## src/rtl/dma_io_peripheral.sv

```systemverilog
// DMA device endpoint: local FIFO, DREQ/DACK handshake, transfer commits on strobe rising edge.
// DONE and FIFO update land one cycle after strobe rise; DREQ drops when FIFO cannot serve.
module dma_io_peripheral #(
  parameter int DATAWIDTH  = 8,
  parameter int FIFO_DEPTH = 8,
  parameter int LENWIDTH   = 16
) (
  input  logic                          CLK,
  input  logic                          RESET,
  input  logic                          START,
  input  logic                          DIR,
  input  logic [LENWIDTH-1:0]           BLOCK_LEN,
  output logic                          DREQ,
  input  logic                          DACK,
  input  logic                          IOR_N,
  input  logic                          IOW_N,
  input  logic                          EOP_N_IN,
  output logic                          EOP_N_OUT,
  output logic                          EOP_OE,
  input  logic [DATAWIDTH-1:0]          DB_IN,
  output logic [DATAWIDTH-1:0]          DB_OUT,
  output logic                          DB_OE,
  input  logic                          LOC_WR_EN,
  input  logic [DATAWIDTH-1:0]          LOC_WR_DATA,
  input  logic                          LOC_RD_EN,
  output logic [DATAWIDTH-1:0]          LOC_RD_DATA,
  output logic                          LOC_FULL,
  output logic                          LOC_EMPTY,
  output logic [$clog2(FIFO_DEPTH):0]   FIFO_COUNT,
  output logic                          BUSY,
  output logic                          DONE,
  output logic                          OVF_ERR,
  output logic                          UNF_ERR
);
  localparam int AW = $clog2(FIFO_DEPTH);
  localparam int CW = AW + 1;
  localparam int RW = LENWIDTH + 1;

  typedef enum logic [1:0] {S_IDLE, S_REQ, S_ACK, S_STROBE} state_t;

  state_t               state;
  logic                 dir_q, busy_q, done_q, ovf_q, unf_q, eop_pend, strb_low_q;
  logic [RW-1:0]        remaining;
  logic [DATAWIDTH-1:0] mem [FIFO_DEPTH];
  logic [AW-1:0]        wr_ptr, rd_ptr;
  logic [CW-1:0]        count;
  logic [DATAWIDTH-1:0] db_q;

  logic strobe_n, empty, full, ready, commit, last, eop_now, end_blk;
  logic bus_pop, bus_push, push_req, pop_req, do_push, do_pop;
  logic [DATAWIDTH-1:0] push_dat;

  // Only the strobe matching the latched direction is ever looked at.
  assign strobe_n = dir_q ? IOW_N : IOR_N;
  assign empty    = (count == '0);
  assign full     = (count == CW'(FIFO_DEPTH));
  assign ready    = dir_q ? ~full : ~empty;
  assign commit   = (state == S_STROBE) && strobe_n && strb_low_q;
  assign last     = (remaining == RW'(1));
  assign eop_now  = ~EOP_N_IN & DACK & ~EOP_OE & busy_q;
  assign end_blk  = eop_now | eop_pend;

  assign bus_pop  = commit & ~dir_q;
  assign bus_push = commit & dir_q;
  assign push_req = bus_push | LOC_WR_EN;
  assign pop_req  = bus_pop | LOC_RD_EN;
  assign do_pop   = pop_req & ~empty;
  assign do_push  = push_req & (~full | do_pop);
  assign push_dat = bus_push ? db_q : LOC_WR_DATA;

  always_ff @(posedge CLK or posedge RESET) begin
    if (RESET) begin
      wr_ptr     <= '0;
      rd_ptr     <= '0;
      count      <= '0;
      ovf_q      <= 1'b0;
      unf_q      <= 1'b0;
      db_q       <= '0;
      strb_low_q <= 1'b0;
      for (int i = 0; i < FIFO_DEPTH; i++) mem[i] <= '0;
    end else begin
      strb_low_q <= ~strobe_n;
      if (!IOW_N && DACK) db_q <= DB_IN;
      if (do_push) begin
        mem[wr_ptr] <= push_dat;
        wr_ptr      <= wr_ptr + AW'(1);
      end
      if (do_pop) rd_ptr <= rd_ptr + AW'(1);
      if (do_push && !do_pop)      count <= count + CW'(1);
      else if (!do_push && do_pop) count <= count - CW'(1);
      if (push_req && full && !do_pop) ovf_q <= 1'b1;
      if (bus_pop && empty)            unf_q <= 1'b1;
    end
  end

  always_ff @(posedge CLK or posedge RESET) begin
    if (RESET) begin
      state     <= S_IDLE;
      dir_q     <= 1'b0;
      busy_q    <= 1'b0;
      done_q    <= 1'b0;
      remaining <= '0;
      eop_pend  <= 1'b0;
    end else begin
      done_q <= 1'b0;
      case (state)
        S_IDLE: if (START) begin
          busy_q    <= 1'b1;
          dir_q     <= DIR;
          remaining <= (BLOCK_LEN == '0) ? {1'b1, {LENWIDTH{1'b0}}} : {1'b0, BLOCK_LEN};
          eop_pend  <= 1'b0;
          state     <= S_REQ;
        end
        S_REQ: begin
          if (end_blk) begin
            state <= S_IDLE; busy_q <= 1'b0; done_q <= 1'b1; remaining <= '0; eop_pend <= 1'b0;
          end else if (DACK) state <= S_ACK;
        end
        S_ACK: begin
          if (!strobe_n) begin
            state <= S_STROBE;
            if (eop_now) eop_pend <= 1'b1;
          end else if (end_blk) begin
            state <= S_IDLE; busy_q <= 1'b0; done_q <= 1'b1; remaining <= '0; eop_pend <= 1'b0;
          end else if (!DACK) state <= S_REQ;
        end
        S_STROBE: begin
          if (eop_now) eop_pend <= 1'b1;
          if (commit) begin
            remaining <= remaining - RW'(1);
            if (last || end_blk) begin
              state <= S_IDLE; busy_q <= 1'b0; done_q <= 1'b1; remaining <= '0; eop_pend <= 1'b0;
            end else state <= S_REQ;
          end
        end
        default: state <= S_IDLE;
      endcase
    end
  end

  // Empty-FIFO bus read presents all-ones while the strobe is in progress.
  assign DB_OUT      = empty ? ((state == S_STROBE && !dir_q) ? '1 : '0) : mem[rd_ptr];
  assign DB_OE       = ~dir_q & DACK & ~IOR_N & ((state == S_ACK) || (state == S_STROBE));
  assign DREQ        = ((state == S_REQ) && ready) || (state == S_ACK) || (state == S_STROBE);
  assign EOP_OE      = (state == S_STROBE) && last;
  assign EOP_N_OUT   = 1'b0;
  assign LOC_RD_DATA = mem[rd_ptr];
  assign LOC_FULL    = full;
  assign LOC_EMPTY   = empty;
  assign FIFO_COUNT  = count;
  assign BUSY        = busy_q;
  assign DONE        = done_q;
  assign OVF_ERR     = ovf_q;
  assign UNF_ERR     = unf_q;
endmodule
```

## config.mk

```make
export PLATFORM = asap7
export DESIGN_NAME = dma_io_peripheral
export DESIGN_NICKNAME = d
export VERILOG_FILES = /design/src/rtl/dma_io_peripheral.sv
export SDC_FILE = /design/constraint.sdc
export NUM_CORES = 1
export LEC_CHECK = 0
export BUFFER_PORTS_ARGS = -buffer_cell BUFx4_ASAP7_75t_R
export CORE_MARGIN = 1
export CORE_UTILIZATION = 54
export CORNER = TC
export DETAILED_ROUTE_END_ITERATION = 16
export PLACE_DENSITY = 0.8
export RECOVER_POWER = 25
export SLEW_MARGIN = 20
export SYNTH_ARGS = -nofsm -noshare
export SYNTH_HDL_FRONTEND = slang
export SYNTH_SLANG_ARGS = --single-unit
```

## constraint.sdc

```tcl
# times in ps, capacitances in fF
create_clock -name CLK -period 330 [get_ports CLK]
set_clock_uncertainty 5 [all_clocks]
set_input_delay 16.5 -clock CLK [delete_from_list [all_inputs] [get_ports CLK]]
set_output_delay 16.5 -clock CLK [all_outputs]
set_load 1 [all_outputs]
```

==> results of run 1 <==
==> metal layers <==
metal,up-vias,GRT usage [%]
M6,0,0
M5,0,2.73
M7,-,0
M4,72,2.85
M1,2684,-
M3,586,23.9
M2,4046,24.5
==> worst register-to-register path, stage delays in order, from the launching register on <==
cell and delay (ps):
DFFASRHQNx1 82, NOR3x1 29, AND3x1 42, AO22x2 45, AND3x1 38, NAND2x1 39
AOI21x1 25
==> worst max-delay path by stage <==
| stage | to | depth (start not counted) | start |
|---|---|---|---|
| after floorplan | FIFO_COUNT[2] | 10 | FIFO_COUNT[0] |
| after global routing | DB_OUT[6] | 8 | rd_ptr[1] |
| after detailed placement | FIFO_COUNT[2] | 7 | state[1] |
| after global placement | FIFO_COUNT[2] | 7 | state[1] |
| final | DB_OUT[0] | 8 | rd_ptr[0] |
| after CTS | DB_OUT[5] | 8 | rd_ptr[1] |
==> registers in the layout, indices dropped and copies added, names as in the netlist, 2 cells and up <==
register	count
db_q	8
state	2
wr_ptr	3
FIFO_COUNT	4
remaining	17
rd_ptr	3
mem	64
==> what timing repair did <==
| action | 4_1_cts | 5_1_grt |
|---|---|---|
| pin swaps | 12 | 12 |
| cloned | 7 | 2 |
| setup buffers | 5 | 1 |
| hold endpoints to repair | 68 | 11 |
| endpoints found under the setup margin | 16 | 35 |
| resized for setup | 35 | 16 |
| hold buffers | 54 | 10 |
==> power breakdown <==
part | internal, mW | switching (mW)
Sequential | 0.609 | 0.139
Combinational | 0.807 | 0.718
Clock | 0.0794 | 0.125
==> cell usage in the layout, fill, tap and decap left out, types with 5 or more instances in the layout <==
cell         count
AND2x2          47
AND3x1          13
AND4x1          11
AND4x2           6
AO21x1          28
AO22x2          11
AO32x1          10
AOI21x1         34
AOI22x1          7
BUFx2           66
BUFx3           27
BUFx4           67
BUFx4f          11
BUFx6f          11
DFFASRHQNx1    108
INVx1           70
NAND2x1         79
NAND2x2          8
OA211x2         27
OA21x2          69
OAI21x1         22
OAI22x1          6
OR2x2           11
OR3x1           14
OR4x1            5
TIEHIx1        108
XNOR2x2          5
==> cell families after synthesis <==
kind of cell	after synthesis
AO/OA/AOI/OAI	224
AND/OR/NAND/NOR	208
buffers and inverters	117
flip-flops	108
XOR/XNOR	8
other	2
adder cells (fa/ha/maj)	1
==> through the flow <==
stage                     hold WS [ps]  setup slack, ps
after floorplan                   16.7            -32.2
after global placement            44.6             15.4
after detailed placement          44.4             11.2
after CTS                        0.238            -15.8
after global routing             0.231            -28.7
final                             2.43            -16.0
==> cell type report <==
cell class	instances	area [um^2]
fill	847	53.5
multi-input combinational	443	46.8
sequential	108	40.9
timing repair buffer	176	17.0
tie	109	4.77
inverter	74	3.38
tap	96	2.80
clock buffer	12	1.37
clock inverter	3	0.248
timing repair inverter	1	0.0437
==> impl_results.md, run 1 <==
- I/O pins: 72
- Post-route minimum period: 346 ps
- Hold path startpoint: DB_IN[5]
- Ant diodes: 0
- Die area: around 230 um^2
- Clock transition at path regs: 30 ps
- Num CTS Buffers: 9
- Final core occ: slightly below 70%
- Synth Register Bits: 108
- Worst slew pin tran: 351 ps
- Syn_area_per_cell: roughly 0.14 um^2
- RePlAce Congestion: about 0.58
- Clk Tree Root Cell: BUFx4
- Crit path capture type: primary output
- XOR/XNOR share of the synthesized area: under 10%
- Pwr dens: 21100 nW/um^2
- Violated checks: slew limit, setup timing
- M3 routed WL: around 1100 um
- DR pass1 iterations: 4
- Die Wd: approximately 15 um
- Lkg Pwr: roughly 86 nW
- DRT M2 WL: just under 700 um
- Vias in the first global route: 6685
- Most frequent cells after synthesis: DFFASRHQNx1 (108), NAND2x1 (86), INVx1 (71)
- CP bufs+invs: 3
- Final Instance Area: around 120 um^2
- # rows: 48
- Layout cell share with drive strength beyond 1: 42.3%
- Port Buffers: 70
- Ys flop type: DFFASRHQNx1
- Adder-cell share of the synthesized area: less than 1%
- WHS Path Cells: 4
- Iter 0 DRT Violations: roughly 170
- Gate Count Post-Synth: about 670
- Endpoints failing setup: 9
- R2R depth: 6
- # H-tree levels: 3
- Ranking of synthesized cells by area: DFFASRHQNx1 (43%), NAND2x1 (8.0%), OA21x2 (7.4%)
- DRT antenna net count: 0
- Critical path, cell by cell: BUFx6f > BUFx12f > NAND2x1 > OA211x2 > OR3x1 > OA21x2 > AO21x1 > BUFx4
- Placement Cell Area: around 110 um^2
- Synthesis-to-layout area growth: 24.0%
- Final Power: between 2 and 2.5 mW
- Area share of the largest cell type after synthesis: between 40% and 50%
- Hold Vio Cnt, Final: 0
- Largest family of logic cells by synthesized area: compound AO/OA/AOI/OAI gates
- Total gr overflow: 0
- Final worst slack: -16.0 ps
- Setup TNS: -127 ps
- # DRC: 0
- Flop2flop setup slack: 7 ps
- Finished Layout Cells: approximately 1000
- Compound-Gate Fraction of Synth Area: around 27%
- DR top layer: M5
- Placed Instances: 928
- Register area share after synthesis: between 40 and 50%
- Cell with the most instances after synthesis: DFFASRHQNx1
- Critical path type: reg -> out
- First-pass GRT wire length: 3310 um
- Slew Limit Headroom: -9.79%
- Final Cycle Share: 105%
- Die Span Y: between 15 and 20 um
- Max incr delay on CP: ~63 ps
- CTS tree: built
- CTS max path bufs: 2
- RSZ-0062 raised after global routing: yes
- Mapped Area: 94.6 um^2
- WL/cell: around 2.1 um
- Worst Hold Endpoint: db_q[5]
- Final nets: 965
- Post-synth top area cell: DFFASRHQNx1
- Ys Warns: 1
- Slowest library cell on the worst path: DFFASRHQNx1
- Status: complete, but fails checks
- TritonCTS Sinks: between 100 and 150
- Reg2Reg Capture Point: mem[56]
- Later-pin clock latency in the skew report: between 60 and 70 ps
- Slew Viols, Final: 40
- Core Region: between 150 and 200 um^2
- CP Max Fanout: 6
- Global Route Usage Sum: roughly 11%
- Synth async-reset ratio: 100%
- Worst VDD drop: between 6 and 7 mV
- Critical path required time: between 300 and 400 ps
- Worst Path Arrival: about 320 ps
- Starting Density: between 50% and 60%
- F_max: slightly below 3000 MHz
- Post-synthesis cell type count: 50
- HP Class: in -> reg
- Largest net degree at the start of global routing: between 50 and 60
- Routed wl M4: between 200 and 250 um
- Worst R2R Start: state[1]
- Simple-gate share of the synthesized area: around a fifth
- Worst path top cell family by delay: compound AO/OA/AOI/OAI gates
- Worst Setup Start Kind: flip-flop
- MaxCap Viol Count: 0
- Routed WL: about 2100 um
- Dpl hpwl: about 1500 um
- Vias per cell: 7.23
- Vias: approximately 7400
Note: power is estimated with default switching activity, not from simulation.
==> inputs of run 2 (changes only) <==
--- a/config.mk
+++ b/config.mk
@@ -7,10 +7,10 @@
 export LEC_CHECK = 0
 export BUFFER_PORTS_ARGS = -buffer_cell BUFx4_ASAP7_75t_R
 export CORE_MARGIN = 1
-export CORE_UTILIZATION = 54
+export CORE_UTILIZATION = 60
 export CORNER = TC
 export DETAILED_ROUTE_END_ITERATION = 16
-export PLACE_DENSITY = 0.8
+export PLACE_DENSITY = 0.84
 export RECOVER_POWER = 25
 export SLEW_MARGIN = 20
 export SYNTH_ARGS = -nofsm -noshare
==> constraint.sdc (replaced) <==
# times in ps, capacitances in fF
create_clock -name CLK -period 340 [get_ports CLK]
set_clock_uncertainty 5 [all_clocks]
set_input_delay 17 -clock CLK [delete_from_list [all_inputs] [get_ports CLK]]
set_output_delay 17 -clock CLK [all_outputs]
set_load 1 [all_outputs]
==> impl_results.md, run 2 (synthesis results as in run 1) <==
- Die Span Y: 14.6 um (was 15.2 um)
- Flop2flop setup slack: 13 ps (was 7 ps)
- M3 GRT Util: 27.0% (was 23.9%)
- Grt M4 use: 3.08% (was 2.85%)
- Dpl hpwl: 1460 um (was 1470 um)
- DRT antenna net count: 0 (unchanged)
- Worst Setup Start Kind: flip-flop (unchanged)
- Worst Path Arrival: 326 ps (was 324 ps)
- WL/cell: 2.03 um (was 2.07 um)
- Crit path capture type: primary output (unchanged)
- Register bank with the most flops: mem (unchanged)
- Most frequent cells in the layout: DFFASRHQNx1 (108), TIEHIx1 (108), NAND2x1 (81) (was DFFASRHQNx1 (108), TIEHIx1 (108), NAND2x1 (79))
- Global Route Usage Sum: 12.0% (was 11.1%)
- Slew Viols, Final: 59 (was 40)
- Vias in the first global route: 6805 (was 6685)
- Finished Layout Cells: 1002 (was 1022)
- Worst hold slack: 3.19 ps (was 2.43 ps)
- R2R depth: 5 (was 6)
- RSZ-0062 raised after global routing: yes (unchanged)
- F_max: around 2900 MHz
- Endpoints failing setup: 8 (was 9)
- Port Buffers: 70 (unchanged)
- MaxCap Viol Count: 1 (was 0)
- Crit path to: DB_OUT[7] (was DB_OUT[0])
- # DRC: 0 (unchanged)
- Filler cell count: 793 (was 847)
- Placed Instances: 921 (was 928)
- Worst slew pin tran: 506 ps (was 351 ps)
- RePlAce Congestion: 0.582 (was 0.578)
- DR pass1 iterations: 4 (unchanged)
- Reg2Reg Capture Point: mem[33] (was mem[56])
- Die Wd: 14.6 um (was 15.2 um)
- Clk Tree Root Cell: BUFx4 (unchanged)
- CP Max Fanout: 7 (was 6)
- I/O pins: 72 (unchanged)
- Pwr dens: 20400 nW/um^2 (was 21100 nW/um^2)
- TritonCTS Sinks: 108 (unchanged)
- CP bufs+invs: 3 (unchanged)
- Critical path, cell by cell: BUFx3 > BUFx12f > NAND2x2 > OA211x2 > AO21x1 > OA21x2 > AO21x1 > BUFx4f (was BUFx6f > BUFx12f > NAND2x1 > OA211x2 > OR3x1 > OA21x2 > AO21x1 > BUFx4)
- Total gr overflow: 0 (unchanged)
- Iter 0 DRT Violations: 194 (was 171)
- Slowest library cell on the worst path: DFFASRHQNx1 (unchanged)
- Critical path type: reg -> out (unchanged)
- CTS tree: built (unchanged)
- Placement Cell Area: 108 um^2 (about the same)
- Largest net degree at the start of global routing: 59 (was 57)
- Worst VDD drop: 6.29 mV (was 6.07 mV)
- Final nets: 949 (was 965)
- Status: complete, but fails checks (unchanged)
- Stages on the worst setup path: 8 (unchanged)
- Ant diodes: 0 (unchanged)
- Final core occ: 74.1% (was 68.7%)
- Clock transition at path regs: 29 ps (was 30 ps)
- Worst R2R Start: state[1] (unchanged)
- Crit path top cell by count: AO21x1
- Lkg Pwr: 83.6 nW (was 86.1 nW)
- Final Instance Area: 115 um^2 (was 117 um^2)
- Routed WL: 2040 um (was 2120 um)
- CTS max path bufs: 2 (unchanged)
- Max incr delay on CP: 64 ps (was 63 ps)
- Largest regs: mem x64, remaining x17, db_q x8 (unchanged)
- # rows: 46 (was 48)
- M2 Usage GRT: 25.1% (was 24.5%)
- Core Region: 156 um^2 (was 171 um^2)
- Final Cycle Share: 102%
- Final Power: 2.35 mW (was 2.48 mW)
- Post-route minimum period: between 300 and 400 ps
- Setup TNS: -48.2 ps (was -127 ps)
- # H-tree levels: 3 (unchanged)
- Layout cell share with drive strength beyond 1: 40.9% (was 42.3%)
- Vias per cell: 7.14 (was 7.23)
- Synthesis-to-layout area growth: 21.8% (was 24.0%)
- Setup Slack @ Placement: 9.19 ps (was 11.2 ps)
- First-pass GRT wire length: 3290 um (was 3310 um)
- Most used routing layer: M3 (was M2)
- Max FFs per register: 64 (unchanged)
- Later-pin clock latency in the skew report: 67 ps (was 69 ps)
- Crit path launch: rd_ptr[1] (was rd_ptr[0])
- Die area: 212 um^2 (was 232 um^2)
- Hold Vio Cnt, Final: 0 (unchanged)
- Violated checks: capacitance limit, slew limit, setup timing (was slew limit, setup timing)
- Critical path required time: 318 ps (was 309 ps)
- Worst path top cell family by delay: compound AO/OA/AOI/OAI gates (unchanged)
- HP Class: in -> reg (unchanged)
- Num CTS Buffers: 9 (unchanged)
- Starting Density: 60.8% (was 55.4%)
- Slew Limit Headroom: -58.1% (was -9.79%)
- Final worst slack: -8.14 ps (was -16.0 ps)
- Vias: 7155 (was 7388)
## run 2: changes by cell type in the layout (fill, tap and decap cells not counted), moves of 2 or more
| cell | previous run | this run |
|---|---|---|
| BUFx2 | 66 | 55 |
| BUFx4 | 67 | 71 |
| BUFx4f | 11 | 8 |
| INVx3 | 2 | 5 |
| INVx4 | 4 | 1 |
| AND4x2 | 6 | 4 |
| BUFx6f | 11 | 9 |
| NAND2x1 | 79 | 81 |
| NAND2x2 | 8 | 6 |
| OR3x1 | 14 | 16 |
| OR3x2 | 2 | 0 |
## run 2: worst min path at each step
stage	startpoint	endpoint	cells after the start
after detailed placement	BLOCK_LEN[6]	remaining[6]	3
final	BLOCK_LEN[8]	remaining[8]	5
after floorplan	BLOCK_LEN[13]	remaining[13]	2
after global routing	BLOCK_LEN[8]	remaining[8]	5
after global placement	BLOCK_LEN[6]	remaining[6]	3
after CTS	BLOCK_LEN[6]	remaining[6]	5
## run 2: metal layers
layer	vias to the layer above	part of all wire (%)	wire length (um)
M1	2647	-	-
M2	3948	32	651
M3	498	54	1110
M4	62	11	216
M5	0	3.1	63
M6	0	0	0
M7	-	0	0
## run 2: area by class of cell
type | count | area [um^2] | share of cell area (%)
tap | 92 | 2.68 | 2.33
multi-input combinational | 441 | 46.4 | 40.3
sequential | 108 | 40.9 | 35.5
timing repair inverter | 1 | 0.0437 | 0.0380
inverter | 74 | 3.35 | 2.91
clock inverter | 4 | 0.292 | 0.253
clock buffer | 11 | 1.20 | 1.04
tie | 109 | 4.77 | 4.14
timing repair buffer | 162 | 15.6 | 13.5
## run 2: power breakdown
part / leakage (nW) / switching (mW) / internal (mW)
clock: 1.76 / 0.120 / 0.0681
combinational: 62.1 / 0.682 / 0.760
sequential: 19.7 / 0.132 / 0.592
total: 83.6 / 0.934 / 1.42
## run 2: timing repair
| item | CTS | global route |
|---|---|---|
| pin swaps | 7 | 9 |
| setup endpoints to repair | 16 | 15 |
| hold endpoints to repair | 86 | 3 |
| gates cloned | 6 | 0 |
| hold buffers | 51 | 3 |
| setup buffers | 6 | 0 |
| resized for setup | 22 | 11 |
## run 2: worst register-to-register path, stage by stage, from the launching register on
cell and delay [ps]:
DFFASRHQNx1 80, NOR3x1 29, AND3x1 43, AO22x2 41, AND4x2 72, OA21x2 42
==> inputs of run 3 (changes only) <==
--- a/config.mk
+++ b/config.mk
@@ -12,6 +12,7 @@
 export DETAILED_ROUTE_END_ITERATION = 16
 export PLACE_DENSITY = 0.84
 export RECOVER_POWER = 25
+export SETUP_SLACK_MARGIN = 2.0
 export SLEW_MARGIN = 20
 export SYNTH_ARGS = -nofsm -noshare
 export SYNTH_HDL_FRONTEND = slang
==> impl_results.md, run 3 (synthesis results as in run 1) <==
- Layout cell share with drive strength beyond 1: 40.9% (unchanged)
- Dpl hpwl: 1460 um (unchanged)
- Crit path top cell by count: AO21x1 (unchanged)
- Vias per cell: 7.14 (unchanged)
- Filler cell count: 793 (unchanged)
- M3 routed WL: 1110 um (unchanged)
- Finished Layout Cells: 1002 (unchanged)
- Endpoints failing setup: 8 (unchanged)
- Grt M4 use: 3.08% (unchanged)
- Critical path, cell by cell: BUFx3 > BUFx12f > NAND2x2 > OA211x2 > AO21x1 > OA21x2 > AO21x1 > BUFx4f (unchanged)
- RSZ-0062 raised after global routing: yes (unchanged)
- DRT M2 WL: 651 um (unchanged)
- CTS tree: built (unchanged)
- CP Max Fanout: 7 (unchanged)
- # rows: 46 (unchanged)
- RePlAce Congestion: 0.582 (unchanged)
- TritonCTS Sinks: 108 (unchanged)
- Hold Vio Cnt, Final: 0 (unchanged)
- HP Class: in -> reg (unchanged)
- Die area: 212 um^2 (unchanged)
- Comb pwr share: 61.3% (about the same)
- Global Route Usage Sum: 12.0% (about the same)
- R2R depth: 5 (unchanged)
- M2 Usage GRT: 25.1% (about the same)
- MaxCap Viol Count: 1 (unchanged)
- # DRC: 0 (unchanged)
- Critical path type: reg -> out (unchanged)
- Sw Ratio: 39.7% (unchanged)
- Vias in the first global route: 6804 (was 6805)
- Starting Density: 60.8% (unchanged)
- Num CTS Buffers: 9 (unchanged)
- P_int: 1.42 mW (unchanged)
- Pwr dens: 20400 nW/um^2 (unchanged)
- Routed WL: 2040 um (unchanged)
- Largest net degree at the start of global routing: 59 (unchanged)
- Iter 0 DRT Violations: 194 (unchanged)
- Port Buffers: 70 (unchanged)
- Final worst slack: -8.14 ps (unchanged)
- Final nets: 949 (unchanged)
- Final Cycle Share: 102% (unchanged)
- Largest regs: mem x64, remaining x17, db_q x8 (unchanged)
- Clock transition at path regs: 29 ps (about the same)
- Final Instance Area: 115 um^2 (unchanged)
- Total gr overflow: 0 (unchanged)
- Placement Cell Area: 108 um^2 (unchanged)
- DR pass1 iterations: 4 (unchanged)
- Worst hold slack: 3.19 ps (unchanged)
- I/O pins: 72 (unchanged)
- M3 GRT Util: 27.0% (unchanged)
- First-pass GRT wire length: 3290 um (unchanged)
- Status: complete, but fails checks (unchanged)
- Total area of sequential cells: 40.9 um^2 (unchanged)
- WL/cell: 2.03 um (unchanged)
- Placed Instances: 921 (unchanged)
- Critical path required time: 318 ps (about the same)
- Worst Setup Start Kind: flip-flop (unchanged)
- Die Span Y: 14.6 um (unchanged)
- Synthesis-to-layout area growth: 21.8% (unchanged)
- Routed wl M4: 216 um (unchanged)
- Worst slew pin tran: 506 ps (unchanged)
- Vias: 7155 (unchanged)
- Die Wd: 14.6 um (unchanged)
- Max FFs per register: 64 (unchanged)
- DRT antenna net count: 0 (unchanged)
- Max incr delay on CP: 64 ps (about the same)
- Ant diodes: 0 (unchanged)
- CTS max path bufs: 2 (unchanged)
- Crit path capture type: primary output (unchanged)
- Worst Path Arrival: 326 ps (about the same)
- Slew Limit Headroom: -58.1% (unchanged)
- Clk Tree Root Cell: BUFx4 (unchanged)
- Clock network power share: 8.0% (about the same)
- Worst VDD drop: 6.29 mV (unchanged)
- F_max: 2870 MHz (unchanged)
- Slew Viols, Final: 59 (unchanged)
- Most used routing layer: M3 (unchanged)
- WHS Path Cells: 5 (unchanged)
- Later-pin clock latency in the skew report: 67 ps (about the same)
- Post-route minimum period: 348 ps (unchanged)
- Register bank with the most flops: mem (unchanged)
- Sw Pwr: 0.934 mW (unchanged)
- Flop pwr share: 30.8% (about the same)
- Most frequent cells in the layout: DFFASRHQNx1 (108), TIEHIx1 (108), NAND2x1 (81) (unchanged)
- Slowest library cell on the worst path: DFFASRHQNx1 (unchanged)
- Multi-input gate area: 46.4 um^2 (unchanged)
- Core Region: 156 um^2 (unchanged)
- Lkg Pwr: 83.6 nW (unchanged)
- Violated checks: capacitance limit, slew limit, setup timing (unchanged)
- # H-tree levels: 3 (unchanged)
## run 3: final timing paths
check | from | endpoint | slack (ps)
max reg2reg | state[1] | mem[33] | 13
max in group asynchronous | RESET | mem[3] | 47
min | BLOCK_LEN[8] | remaining[8] | 3
min in group asynchronous | RESET | db_q[2] | 97
min reg2reg | mem[12] | mem[12] | 50
max | rd_ptr[1] | DB_OUT[7] | -8
## run 3: layout make-up
class	count	area share (%)
clock inverters	4	0.253
multi-input cells	441	40.3
flip-flops and latches	108	35.5
well taps	92	2.33
clock buffers	11	1.04
repair buffers	162	13.5
inverters	74	2.91
repair inverters	1	0.0380
tie cells	109	4.14
## run 3: timing repair
item | in CTS | in global routing
setup endpoints to repair | 16 | 16
hold endpoints to repair | 86 | 3
cloned | 6 | 0
setup buffers | 6 | 0
gates resized for setup | 22 | 11
pin swaps | 7 | 9
hold buffers | 51 | 3
## run 3: metrics by stage
stage	setup TNS (ps)	setup slack (ps)	power [mW]	util, %
floorplan	-27.2	-22.2	1.80	-
global placement	0	14.7	2.03	69.2
detailed placement	0	9.19	2.06	69.2
CTS	-40.9	-5.44	2.32	73.6
global route	-137	-16.4	2.43	74.1
finish	-48.2	-8.14	2.35	74.1
## run 3: per-layer routing
metal	vias to the layer above	part of all wire, %
M1	2647	-
M2	3948	32
M3	498	54
M4	62	11
M5	0	3.1
M6	0	0
M7	-	0
## run 3: worst max-delay path: cells and delay by family, from the launching register on
family,cells,cell delay (ps)
AO/OA/AOI/OAI,4,111
buffers and inverters,3,69
flip-flops,1,64
AND/OR/NAND/NOR,1,9
## run 3: power groups by stage
stage               sequential (mW)  combinational, mW  clock (mW)
global route                  0.733               1.50       0.199
finish                        0.724               1.44       0.188
global placement              0.730               1.30           0
CTS                           0.720               1.41       0.189
floorplan                     0.712               1.09           0
detailed placement            0.736               1.32           0
